**src/rtl/ncl_mult3_pkg.sv**
```systemverilog
// Shared types and helpers for the clocked bridge to the NCL_MULT3 dual-rail multiplier.
// Each rail pair is {rail1, rail0}.
package ncl_mult3_pkg;

    localparam int OPND_W = 3;
    localparam int PROD_W = 6;
    localparam int TIMEOUT_CYC_DEFAULT = 64;

    localparam logic [1:0] RAIL_NULL    = 2'b00;
    localparam logic [1:0] RAIL_ZERO    = 2'b01;
    localparam logic [1:0] RAIL_ONE     = 2'b10;
    localparam logic [1:0] RAIL_ILLEGAL = 2'b11;

    typedef enum logic [2:0] {
        ST_IDLE       = 3'd0,
        ST_DRIVE_DATA = 3'd1,
        ST_WAIT_DATA  = 3'd2,
        ST_DRIVE_NULL = 3'd3,
        ST_WAIT_NULL  = 3'd4
    } state_e;

    // True when every pair of the product word carries a valid 0 or 1.
    function automatic logic word_is_data(input logic [PROD_W-1:0] r1, input logic [PROD_W-1:0] r0);
        logic ok;
        ok = 1'b1;
        for (int i = 0; i < PROD_W; i++) begin
            if (!({r1[i], r0[i]} == RAIL_ONE || {r1[i], r0[i]} == RAIL_ZERO)) ok = 1'b0;
        end
        return ok;
    endfunction

    function automatic logic word_is_null(input logic [PROD_W-1:0] r1, input logic [PROD_W-1:0] r0);
        logic ok;
        ok = 1'b1;
        for (int i = 0; i < PROD_W; i++) begin
            if ({r1[i], r0[i]} != RAIL_NULL) ok = 1'b0;
        end
        return ok;
    endfunction

    function automatic logic word_has_illegal(input logic [PROD_W-1:0] r1, input logic [PROD_W-1:0] r0);
        logic bad;
        bad = 1'b0;
        for (int i = 0; i < PROD_W; i++) begin
            if ({r1[i], r0[i]} == RAIL_ILLEGAL) bad = 1'b1;
        end
        return bad;
    endfunction

endpackage

```
**src/rtl/ncl_sync_bit.sv**
```systemverilog
// Multi-flop synchronizer for one asynchronous bit; q_o is the oldest stage.
module ncl_sync_bit #(
    parameter int STAGES = 2
) (
    input  logic clk,
    input  logic rst,
    input  logic d_i,
    output logic q_o
);

    logic [STAGES-1:0] sync_q;
    logic [STAGES-1:0] sync_d;

    always_comb begin
        sync_d[0] = d_i;
        for (int i = 1; i < STAGES; i++) begin
            sync_d[i] = sync_q[i-1];
        end
    end

    always_ff @(posedge clk) begin
        if (rst) begin
            sync_q <= '0;
        end else begin
            sync_q <= sync_d;
        end
    end

    assign q_o = sync_q[STAGES-1];

endmodule

```
**src/rtl/ncl_mult3_sync_bridge.sv**
```systemverilog
// Clocked valid/ready front end for the NCL_MULT3 dual-rail multiplier: runs the
// DATA/NULL four-phase cycle and buffers one binary product.
module ncl_mult3_sync_bridge
    import ncl_mult3_pkg::*;
#(
    parameter int TIMEOUT_CYC = TIMEOUT_CYC_DEFAULT,
    parameter int SYNC_STAGES = 2
) (
    input  logic              clk,
    input  logic              rst,
    input  logic [OPND_W-1:0] a_in,
    input  logic [OPND_W-1:0] b_in,
    input  logic              in_valid,
    output logic              in_ready,
    output logic [PROD_W-1:0] prod_out,
    output logic              out_valid,
    input  logic              out_ready,
    output logic [OPND_W-1:0] Ai_rail1,
    output logic [OPND_W-1:0] Ai_rail0,
    output logic [OPND_W-1:0] Bi_rail1,
    output logic [OPND_W-1:0] Bi_rail0,
    output logic              Ki,
    input  logic [PROD_W-1:0] Po_rail1,
    input  logic [PROD_W-1:0] Po_rail0,
    input  logic              Ko,
    output logic              err_illegal,
    output logic              err_timeout
);

    localparam int CNT_W = $clog2(TIMEOUT_CYC + 1);
    localparam logic [CNT_W-1:0] CNT_LIMIT = CNT_W'(TIMEOUT_CYC);

    state_e             state_q, state_d;
    logic [OPND_W-1:0]  ai1_q, ai1_d, ai0_q, ai0_d;
    logic [OPND_W-1:0]  bi1_q, bi1_d, bi0_q, bi0_d;
    logic               ki_q, ki_d;
    logic [PROD_W-1:0]  prod_q, prod_d;
    logic               out_valid_q, out_valid_d;
    logic               err_ill_q, err_ill_d;
    logic               err_to_q, err_to_d;
    logic [CNT_W-1:0]   cnt_q, cnt_d;
    logic [SYNC_STAGES-1:0] flush_q, flush_d;

    logic               ko_s;
    logic [PROD_W-1:0]  po1_s, po0_s;

    ncl_sync_bit #(.STAGES(SYNC_STAGES)) u_sync_ko (
        .clk (clk),
        .rst (rst),
        .d_i (Ko),
        .q_o (ko_s)
    );

    for (genvar i = 0; i < PROD_W; i++) begin : g_po_sync
        ncl_sync_bit #(.STAGES(SYNC_STAGES)) u_sync_r1 (
            .clk (clk),
            .rst (rst),
            .d_i (Po_rail1[i]),
            .q_o (po1_s[i])
        );
        ncl_sync_bit #(.STAGES(SYNC_STAGES)) u_sync_r0 (
            .clk (clk),
            .rst (rst),
            .d_i (Po_rail0[i]),
            .q_o (po0_s[i])
        );
    end

    logic data_done, null_done, illegal_seen, in_wait;
    logic capture, drain, stall, cnt_hit, flushed;

    assign data_done    = ko_s && word_is_data(po1_s, po0_s);
    assign null_done    = !ko_s && word_is_null(po1_s, po0_s);
    assign illegal_seen = word_has_illegal(po1_s, po0_s);
    assign in_wait      = (state_q == ST_WAIT_DATA) || (state_q == ST_WAIT_NULL);
    assign drain        = out_valid_q && out_ready;
    assign capture      = (state_q == ST_WAIT_DATA) && data_done && (!out_valid_q || out_ready);
    assign stall        = (state_q == ST_WAIT_DATA) && data_done && !capture;
    assign cnt_hit      = (cnt_q + CNT_W'(1)) == CNT_LIMIT;

    // The synchronizers read 0 straight out of reset, so a low Ko only means
    // something once real samples have reached the last stage.
    assign flushed  = flush_q[SYNC_STAGES-1];
    assign in_ready = (state_q == ST_IDLE) && !rst && flushed && !ko_s;

    always_comb begin
        state_d     = state_q;
        ai1_d       = ai1_q;
        ai0_d       = ai0_q;
        bi1_d       = bi1_q;
        bi0_d       = bi0_q;
        ki_d        = ki_q;
        prod_d      = prod_q;
        out_valid_d = out_valid_q;
        err_ill_d   = err_ill_q;
        err_to_d    = err_to_q;
        cnt_d       = cnt_q;
        flush_d     = (flush_q << 1) | SYNC_STAGES'(1);

        if (drain) out_valid_d = 1'b0;
        if (in_wait && illegal_seen) err_ill_d = 1'b1;

        case (state_q)
            ST_IDLE: begin
                if (in_valid && in_ready) begin
                    ai1_d   = a_in;
                    ai0_d   = ~a_in;
                    bi1_d   = b_in;
                    bi0_d   = ~b_in;
                    ki_d    = 1'b1;
                    state_d = ST_DRIVE_DATA;
                end
            end
            ST_DRIVE_DATA: begin
                cnt_d   = '0;
                state_d = ST_WAIT_DATA;
            end
            ST_WAIT_DATA: begin
                if (capture || (!stall && cnt_hit)) begin
                    ai1_d   = '0;
                    ai0_d   = '0;
                    bi1_d   = '0;
                    bi0_d   = '0;
                    ki_d    = 1'b0;
                    state_d = ST_DRIVE_NULL;
                end
                if (capture) begin
                    prod_d      = po1_s;
                    out_valid_d = 1'b1;
                end else if (!stall) begin
                    if (cnt_hit) err_to_d = 1'b1;
                    else         cnt_d    = cnt_q + CNT_W'(1);
                end
            end
            ST_DRIVE_NULL: begin
                cnt_d   = '0;
                state_d = ST_WAIT_NULL;
            end
            ST_WAIT_NULL: begin
                if (null_done) begin
                    state_d = ST_IDLE;
                end else if (cnt_hit) begin
                    err_to_d = 1'b1;
                    state_d  = ST_DRIVE_NULL;
                end else begin
                    cnt_d = cnt_q + CNT_W'(1);
                end
            end
            default: begin
                state_d = ST_IDLE;
            end
        endcase
    end

    always_ff @(posedge clk) begin
        if (rst) begin
            state_q     <= ST_IDLE;
            ai1_q       <= '0;
            ai0_q       <= '0;
            bi1_q       <= '0;
            bi0_q       <= '0;
            ki_q        <= 1'b0;
            prod_q      <= '0;
            out_valid_q <= 1'b0;
            err_ill_q   <= 1'b0;
            err_to_q    <= 1'b0;
            cnt_q       <= '0;
            flush_q     <= '0;
        end else begin
            state_q     <= state_d;
            ai1_q       <= ai1_d;
            ai0_q       <= ai0_d;
            bi1_q       <= bi1_d;
            bi0_q       <= bi0_d;
            ki_q        <= ki_d;
            prod_q      <= prod_d;
            out_valid_q <= out_valid_d;
            err_ill_q   <= err_ill_d;
            err_to_q    <= err_to_d;
            cnt_q       <= cnt_d;
            flush_q     <= flush_d;
        end
    end

    // Rails and Ki come straight from flops so the asynchronous side never sees a glitch.
    assign Ai_rail1    = ai1_q;
    assign Ai_rail0    = ai0_q;
    assign Bi_rail1    = bi1_q;
    assign Bi_rail0    = bi0_q;
    assign Ki          = ki_q;
    assign prod_out    = prod_q;
    assign out_valid   = out_valid_q;
    assign err_illegal = err_ill_q;
    assign err_timeout = err_to_q;

endmodule

```
**config.mk**
```make
export PLATFORM = ihp-sg13g2
export DESIGN_NAME = ncl_mult3_sync_bridge
export DESIGN_NICKNAME = d
export VERILOG_FILES = /design/src/rtl/ncl_mult3_pkg.sv /design/src/rtl/ncl_sync_bit.sv /design/src/rtl/ncl_mult3_sync_bridge.sv
export SDC_FILE = /design/constraint.sdc
export NUM_CORES = 1
export LEC_CHECK = 0
export ABC_CLOCK_PERIOD_IN_PS = 1640
export BUFFER_PORTS_ARGS = -buffer_cell sg13g2_buf_2
export CAP_MARGIN = 5
export CORE_ASPECT_RATIO = 0.7
export CORE_MARGIN = 20
export CORE_UTILIZATION = 45
export CTS_CLUSTER_SIZE = 7
export DETAILED_ROUTE_END_ITERATION = 16
export PLACE_DENSITY_LB_ADDON = 0.3
export SLEW_MARGIN = 25
export SYNTH_ARGS = -nofsm -noshare
export SYNTH_HDL_FRONTEND = slang
export SYNTH_HIERARCHICAL = 1
export SYNTH_SLANG_ARGS = --single-unit
export TNS_END_PERCENT = 30
```
**constraint.sdc**
```tcl
create_clock -name clk -period 1.64 [get_ports clk]
set_clock_uncertainty 0.2 [all_clocks]
set_input_delay 0 -clock clk [delete_from_list [all_inputs] [get_ports clk]]
set_output_delay 0 -clock clk [all_outputs]
set_load 0.1 [all_outputs]
```
# After elaboration in Yosys (flattened, before gate mapping)
# Index checks and enable logic that the tools add are counted.
[classes]
add_sub_neg = 1
n_eq_ne = 29
n_mux = 49
bitwise_logic = 2
reduce_logical = 42
[ops]
columns = ["op", "count"]
rows = [
  ["$mux W1", 28],
  ["$mux W7", 4],
  ["$mux W3", 9],
  ["$eq A2 B2 Y1 const B", 12],
  ["$pmux W3 S2", 4],
  ["$pmux W7 S3", 1],
  ["$reduce_bool A2 Y1", 8],
  ["$pmux W3 S5", 1],
  ["$eq A2 B1 Y1 const B", 6],
  ["$logic_and A1 B1 Y1", 12],
  ["$logic_or A1 B1 Y1", 9],
  ["$reduce_and A4 Y1", 2],
  ["$add A7 B1 Y7 const B", 1],
  ["$eq A7 B7 Y1 const B", 1],
  ["$eq A3 B2 Y1 const B", 2],
  ["$ne A2 B2 Y1 const B", 3],
  ["$not A3 Y3", 2],
  ["$reduce_and A3 Y1", 2],
  ["$logic_not A1 Y1", 5],
  ["$ne A2 B1 Y1 const B", 2],
  ["$pmux W1 S2", 2],
  ["$eq A3 B1 Y1 const B", 1],
  ["$eq A3 B3 Y1 const B", 1],
  ["$logic_not A3 Y1", 1],
  ["4 further kinds", 4],
]
[totals]
register_bits = 60
output_inout_bits = 23
elab_cells = 149

# Longest topological paths before layout
[depth]
depth_word = 18
depth_mapped = 8

# Cells and area by module
# The synthesis kept the hierarchy.
[modules_own_cells]
columns = ["module", "instances", "cells_per_inst", "area_per_inst_um2", "seq_area_each_um2"]
rows = [
  ["ncl_mult3_sync_bridge", 1, 181, 3100.7, 1665.6],
  ["ncl_sync_bit", 13, 5, 123.4, 98.0],
]

# Worst setup path before layout
# OpenSTA, ideal clock, no wires.
[synth_path]
path_type = "flip-flop to output port"
startpoint = "reg state_q[0]"
endpoint = "out in_ready"
arrival_time_ns = 1.386
required_time_ns = 1.440
slack_ns = 0.054
path_stages_with_launch = 5
n_path_buf = 1
cell_sequence = "dfrbpq_1 > buf_8 > nor3_1 > inv_1 > nor3_1"
[synth_between]
elab_chain_len = 4
[synth_lines]
columns = ["element", "line", "text"]
rows = [
  ["start: declaration", "ncl_mult3_sync_bridge.sv:33", "state_e state_q, state_d;"],
  ["start signal: assignment", "ncl_mult3_sync_bridge.sv:170", "state_q <= state_d;"],
  ["$logic_not A3 Y1", "ncl_mult3_sync_bridge.sv:84", "assign in_ready = (state_q == ST_IDLE) && !rst && flushed && !ko_s;"],
  ["$logic_and A1 B1 Y1 (3 in a row)", "ncl_mult3_sync_bridge.sv:84", ""],
  ["end: declaration", "ncl_mult3_sync_bridge.sv:14", "output logic in_ready,"],
]
# Every way passes these cells.

# Final worst setup path
[layout_path]
startpoint = "reg g_po_sync[0].u_sync_r1.sync_q[1]"
endpoint = "reg ai0_q[1] (netlist: Ai_rail0[1])"
[layout_between]
elab_chain_len = 18
[layout_lines]
columns = ["element", "line", "text"]
rows = [
  ["start: declaration", "ncl_sync_bit.sv:11", "logic [STAGES-1:0] sync_q;"],
  ["start signal: assignment", "ncl_sync_bit.sv:25", "sync_q <= sync_d;"],
  ["$eq A2 B2 Y1 / $eq A2 B1 Y1 (equally long branches)", "ncl_mult3_pkg.sv:27", "if (!({r1[i], r0[i]} == RAIL_ONE || {r1[i], r0[i]} == RAIL_ZERO)) ok = 1'b0;"],
  ["$logic_or A1 B1 Y1 *", "ncl_mult3_pkg.sv:27", ""],
  ["$mux W1 * (6 in a row)", "ncl_mult3_pkg.sv:27", ""],
  ["$logic_and A1 B1 Y1 *", "ncl_mult3_sync_bridge.sv:72", "assign data_done = ko_s && word_is_data(po1_s, po0_s);"],
  ["$logic_and A1 B1 Y1 *", "ncl_mult3_sync_bridge.sv:77, ncl_mult3_sync_bridge.sv:78", ""],
  ["$logic_and A1 B1 Y1", "ncl_mult3_sync_bridge.sv:77", "assign capture = (state_q == ST_WAIT_DATA) && data_done && (!out_valid_q || out_ready);"],
  ["$logic_not A1 Y1", "ncl_mult3_sync_bridge.sv:78", "assign stall = (state_q == ST_WAIT_DATA) && data_done && !capture;"],
  ["$logic_and A1 B1 Y1", "ncl_mult3_sync_bridge.sv:78", ""],
  ["$logic_not A1 Y1", "-", ""],
  ["$logic_and A1 B1 Y1", "ncl_mult3_sync_bridge.sv:119", "if (capture || (!stall && cnt_hit)) begin"],
  ["$logic_or A1 B1 Y1 *", "ncl_mult3_sync_bridge.sv:119", ""],
  ["$ne A2 B1 Y1 (no line) *", "-", ""],
  ["$reduce_and A3 Y1 (no line) *", "-", ""],
  ["end signal: assignment", "ncl_mult3_sync_bridge.sv:172", "ai0_q <= ai0_d;"],
  ["end: declaration", "ncl_mult3_sync_bridge.sv:34", "logic [OPND_W-1:0] ai1_q, ai1_d, ai0_q, ai0_d;"],
]
# Mark *: on every way between the ends. The rest lies on a longest branch, timed or not.
# A chain may end at the register's enable or synchronous reset.

==> results by stage <==
Finish:
- The final-stage net count is between 400 and 500.
- The footprint of the flip-flops and latches is just under 3000 um2.
- The library cells used most frequently in the layout, excluding fill and tap cells, are 60 x sg13g2_dfrbpq_1, 60 x sg13g2_tiehi, 46 x sg13g2_buf_2.
- The finished cells cover around 6600 um2.
- From synthesis to final layout, the design area changed by 39.5%.
- The finished layout holds a little over 400 standard cells, fillers aside.
- The share of layout cells above drive strength 1 is ~17%.
- The antenna diode instance count is 0.
- The multi-input logic area is about 1600 um2.
- The number of fill cells is 431.

Critical path:
- The launching instance or port of the critical path is g_po_sync[0].u_sync_r1/sync_q[1].
- STA puts the critical path data required time at 1650 ps.
- The endpoint class of the critical path is a flip-flop.
- The maximum single-stage delay on the critical path is 340 ps.
- The highest net fanout along the worst path is 6.
- The startpoint identified for the worst register-to-register timing path is g_po_sync[0].u_sync_r1/sync_q[1].
- The arrival time of data at the critical path endpoint is 1570 ps.
- The type of the worst setup path is flip-flop to flip-flop.
- The setup check on the worst reg-to-reg path leaves a slack of roughly 75 ps.
- The type of element launching the critical path is a flip-flop.
- The slowest cell on the critical path is sg13g2_or4_1.
- The cell occurring most often along the worst timing path is sg13g2_a21o_1.
- The capturing point of the worst reg2reg path is Ai_rail0[1].
- Traced cell by cell, the critical path runs through a22oi_1, nand3_1, or4_1, a21o_1, nor2_1, a21o_1.
- The worst register-to-register path has a depth of 6.
- The critical path capture point is Ai_rail0[1].

Logic synthesis:
- The number of warning messages in the yosys log is 16.
- The mapped netlist covers ~4700 um2.
- The flop and latch count out of synthesis is 60.
- Sequential cells were found to cover 62.5% of the synthesized design area.
- The proportion of netlist area held by the largest area contributor is between 60% and 70%.
- By area the synthesized netlist is led by sg13g2_dfrbpq_1 62%, sg13g2_nor2b_1 5.6%, sg13g2_a21o_1 4.0%.
- After synthesis, the mean cell area works out to between 15 and 20 um2.
- The distinct cell type count after synthesis is 29.
- The top cell type by total area after synthesis is sg13g2_dfrbpq_1.
- The post-synthesis cell count is 246.

Clocking:
- The TritonCTS clock tree is built.
- TritonCTS created 17 clock buffers.
- The clock insertion delay at the later pin of the skew report is 330 ps.
- The tree is rooted in a sg13g2_buf_4.
- The clock slew at the register clock pins of the worst setup and hold paths is about 30 ps.
- In this run the deepest clock path goes through 2 buffers.
- Clock tree synthesis found a total of 60 sinks.
- The deepest level of the CTS H-tree is 4.

Power and ir drop:
- Across the VDD grid, the largest voltage drop is just over 5 mV.
- The total power per unit cell area is between 500 and 600 nW/um2.
- For this design the static power due to leakage is between 0.2 and 0.25 uW.

Flow run:
- Max-cap violations in this run came to 0.

Run status:
- The run finished, with violations left.
- The checks that failed: fanout limit.

STA:
- The total count of max-transition violations in the final report is 0.
- Across all setup checks in the final design, the least slack found is around 75 ps.
- The part of the cycle the worst path needs is between 90% and 100%.
- The count of endpoints failing setup in the final report is 0.
- The number of max-fanout violations in the final report is 1.
- The shortest period the worst path allows is approximately 1600 ps.
- Static timing analysis puts the maximum clock frequency at about 640 MHz.
- The tightest slew margin relative to the limit is 88.2%.
- The transition time of the tightest slew-check pin is a little under 300 ps.
- The count of endpoints failing hold in the final timing report came to 0.
- Setup repair after global routing could not meet its margin everywhere.

Detailed routing:
- The ratio of routed vias to standard cells is 5.05.
- The remaining design rule violation count is 0.
- The pre-antenna-repair detailed-routing pass consisted of 4 iterations.
- The routed length per placed instance is 20.5 um.
- The vias after detailed routing is just over 2000.
- Summed over all layers, the routed wires come to 8360 um.
- The count of nets left with antenna violations once routing finished came out at 0.
- The first routing iteration left 68 violations.

Global route:
- The initial antenna violation count is 0.
- Global routing finished with a remaining overflow of 0.
- The first-pass GRT wire length is between 10000 and 15000 um.
- The all-layer global routing usage is about 6.0%.
- The via count of the first global-routing pass is 2238.
- Entering global routing, the biggest net connects 17 pins.

Placed design:
- The count of placed standard cells including taps is roughly 350.
- The post-DP HPWL is around 5800 um.
- Prior to clock tree synthesis, the placed netlist has a worst setup slack of 46.9 ps.
- In this run the tool buffered the top-level ports with 45 buffer cells.
- At the end of routability-driven placement, the weighted congestion stood at around 0.50.
- The total cell area at the placement stage is ~5500 um2.

Floorplan:
- The number of top-level pins is 46.
- The floorplan step defined a die boundary enclosing 20400 um2.
- The starting density of the core is 48.6%.
- Measured along the y axis, the die boundary spans between 100 and 150 um.
- The flow inserted 0 tap cells.
- The width of the die is 162 um.
- In this run the core area contains 21 standard-cell rows.
- The core box area is approximately 9700 um2.

Min path:
- The tightest min-delay check is of the input port to flip-flop type.
cell families after synthesis:
| group | Yosys count | synth area share (%) |
|---|---|---|
| and+or+nand+nor | 113 | 21.8 |
| DFF | 60 | 62.5 |
| AOI/OAI and AO/OA | 43 | 9.68 |
| other | 14 | 2.16 |
| buffers and inverters | 11 | 2.31 |
| xor gates and xnor gates | 4 | 1.23 |
| muxes | 1 | 0.386 |
registers in the layout (all words and copies together), names as in the netlist, 3 cells and up:
| register | flops |
|---|---|
| cnt_q | 7 |
| Bi_rail0 | 3 |
| g_po_sync.u_sync_r1/sync_q | 12 |
| Ai_rail0 | 3 |
| Ai_rail1 | 3 |
| prod_out | 6 |
| Bi_rail1 | 3 |
| state_q | 3 |
| g_po_sync.u_sync_r0/sync_q | 12 |
metrics by stage:
| stage | TNS [ps] | hold WS (ps) | power, uW | utilization [%] |
|---|---|---|---|---|
| 2_1_floorplan | 0 | -147 | 2190 | - |
| 3_3_place_gp | 0 | -47.0 | 2240 | 56.5 |
| 3_5_place_dp | 0 | -46.2 | 2240 | 56.5 |
| 4_1_cts | 0 | 0.433 | 3450 | 67.2 |
| 5_1_grt | -46.6 | 15.1 | 3540 | 67.8 |
| 6_report | 0 | 18.2 | 3430 | 67.8 |
how the worst min path moves through the flow:
stage | from | end | slack, ps | depth (start not counted)
finish | rst | prod_out[2] | 20 | 3
global route | Ko | u_sync_ko/sync_q[0] | 20 | 3
CTS | Ko | u_sync_ko/sync_q[0] | 0.4 | 3
detailed placement | Po_rail1[5] | g_po_sync[5].u_sync_r1/sync_q[0] | -50 | 2
global placement | Po_rail1[5] | g_po_sync[5].u_sync_r1/sync_q[0] | -50 | 2
floorplan | rst | out_valid | -150 | 1
power by group:
part	total (uW)	switching (uW)	internal, uW
combinational	237	126	110
clock	1140	404	740
sequential	2050	17.0	2030
total	3430	548	2880
Yosys cell counts (all sizes together):
library cell and n:
xnor2 4, nor2b 29, dfrbpq 60, o21ai 11
nor4 7, nand3 4, a22oi 3, nand3b 1
inv 6, nor2 27, and2 9, nand4 4
nand2b 1, mux2 1, or2 5, or4 2
a21o 15, nor3 11, a21oi 14, tiehi 14
and4 2, nand2 11, buf 5
worst max-delay path: cells and delay by family (launching register included):
kind / cells / cell delay [ps]
AOI/OAI and AO/OA: 3 / 410
DFF: 1 / 200
and+or+nand+nor: 3 / 630
layout make-up:
class	instances	area share [%]
Tie cell	60	6.64
Sequential cell	60	44.8
Clock inverter	4	0.332
Timing Repair Buffer	99	17.7
Clock buffer	17	5.97
Multi-Input combinational cell	161	24.0
Inverter	6	0.498
layer usage:
layer / up-vias / track usage, % / wire [um]
Metal5: - / 0 / 0
Metal4: 0 / 0 / 50
Metal3: 21 / 9.58 / 3610
Metal2: 899 / 14.9 / 4690
Metal1: 1135 / - / -
timing repair:
item	CTS	global route
setup buffers	0	2
hold endpoints to repair	47	1
gates resized for setup	0	3
endpoints found under the setup margin	0	19
hold buffers	38	1
Note: power is estimated with default switching activity, not from simulation.
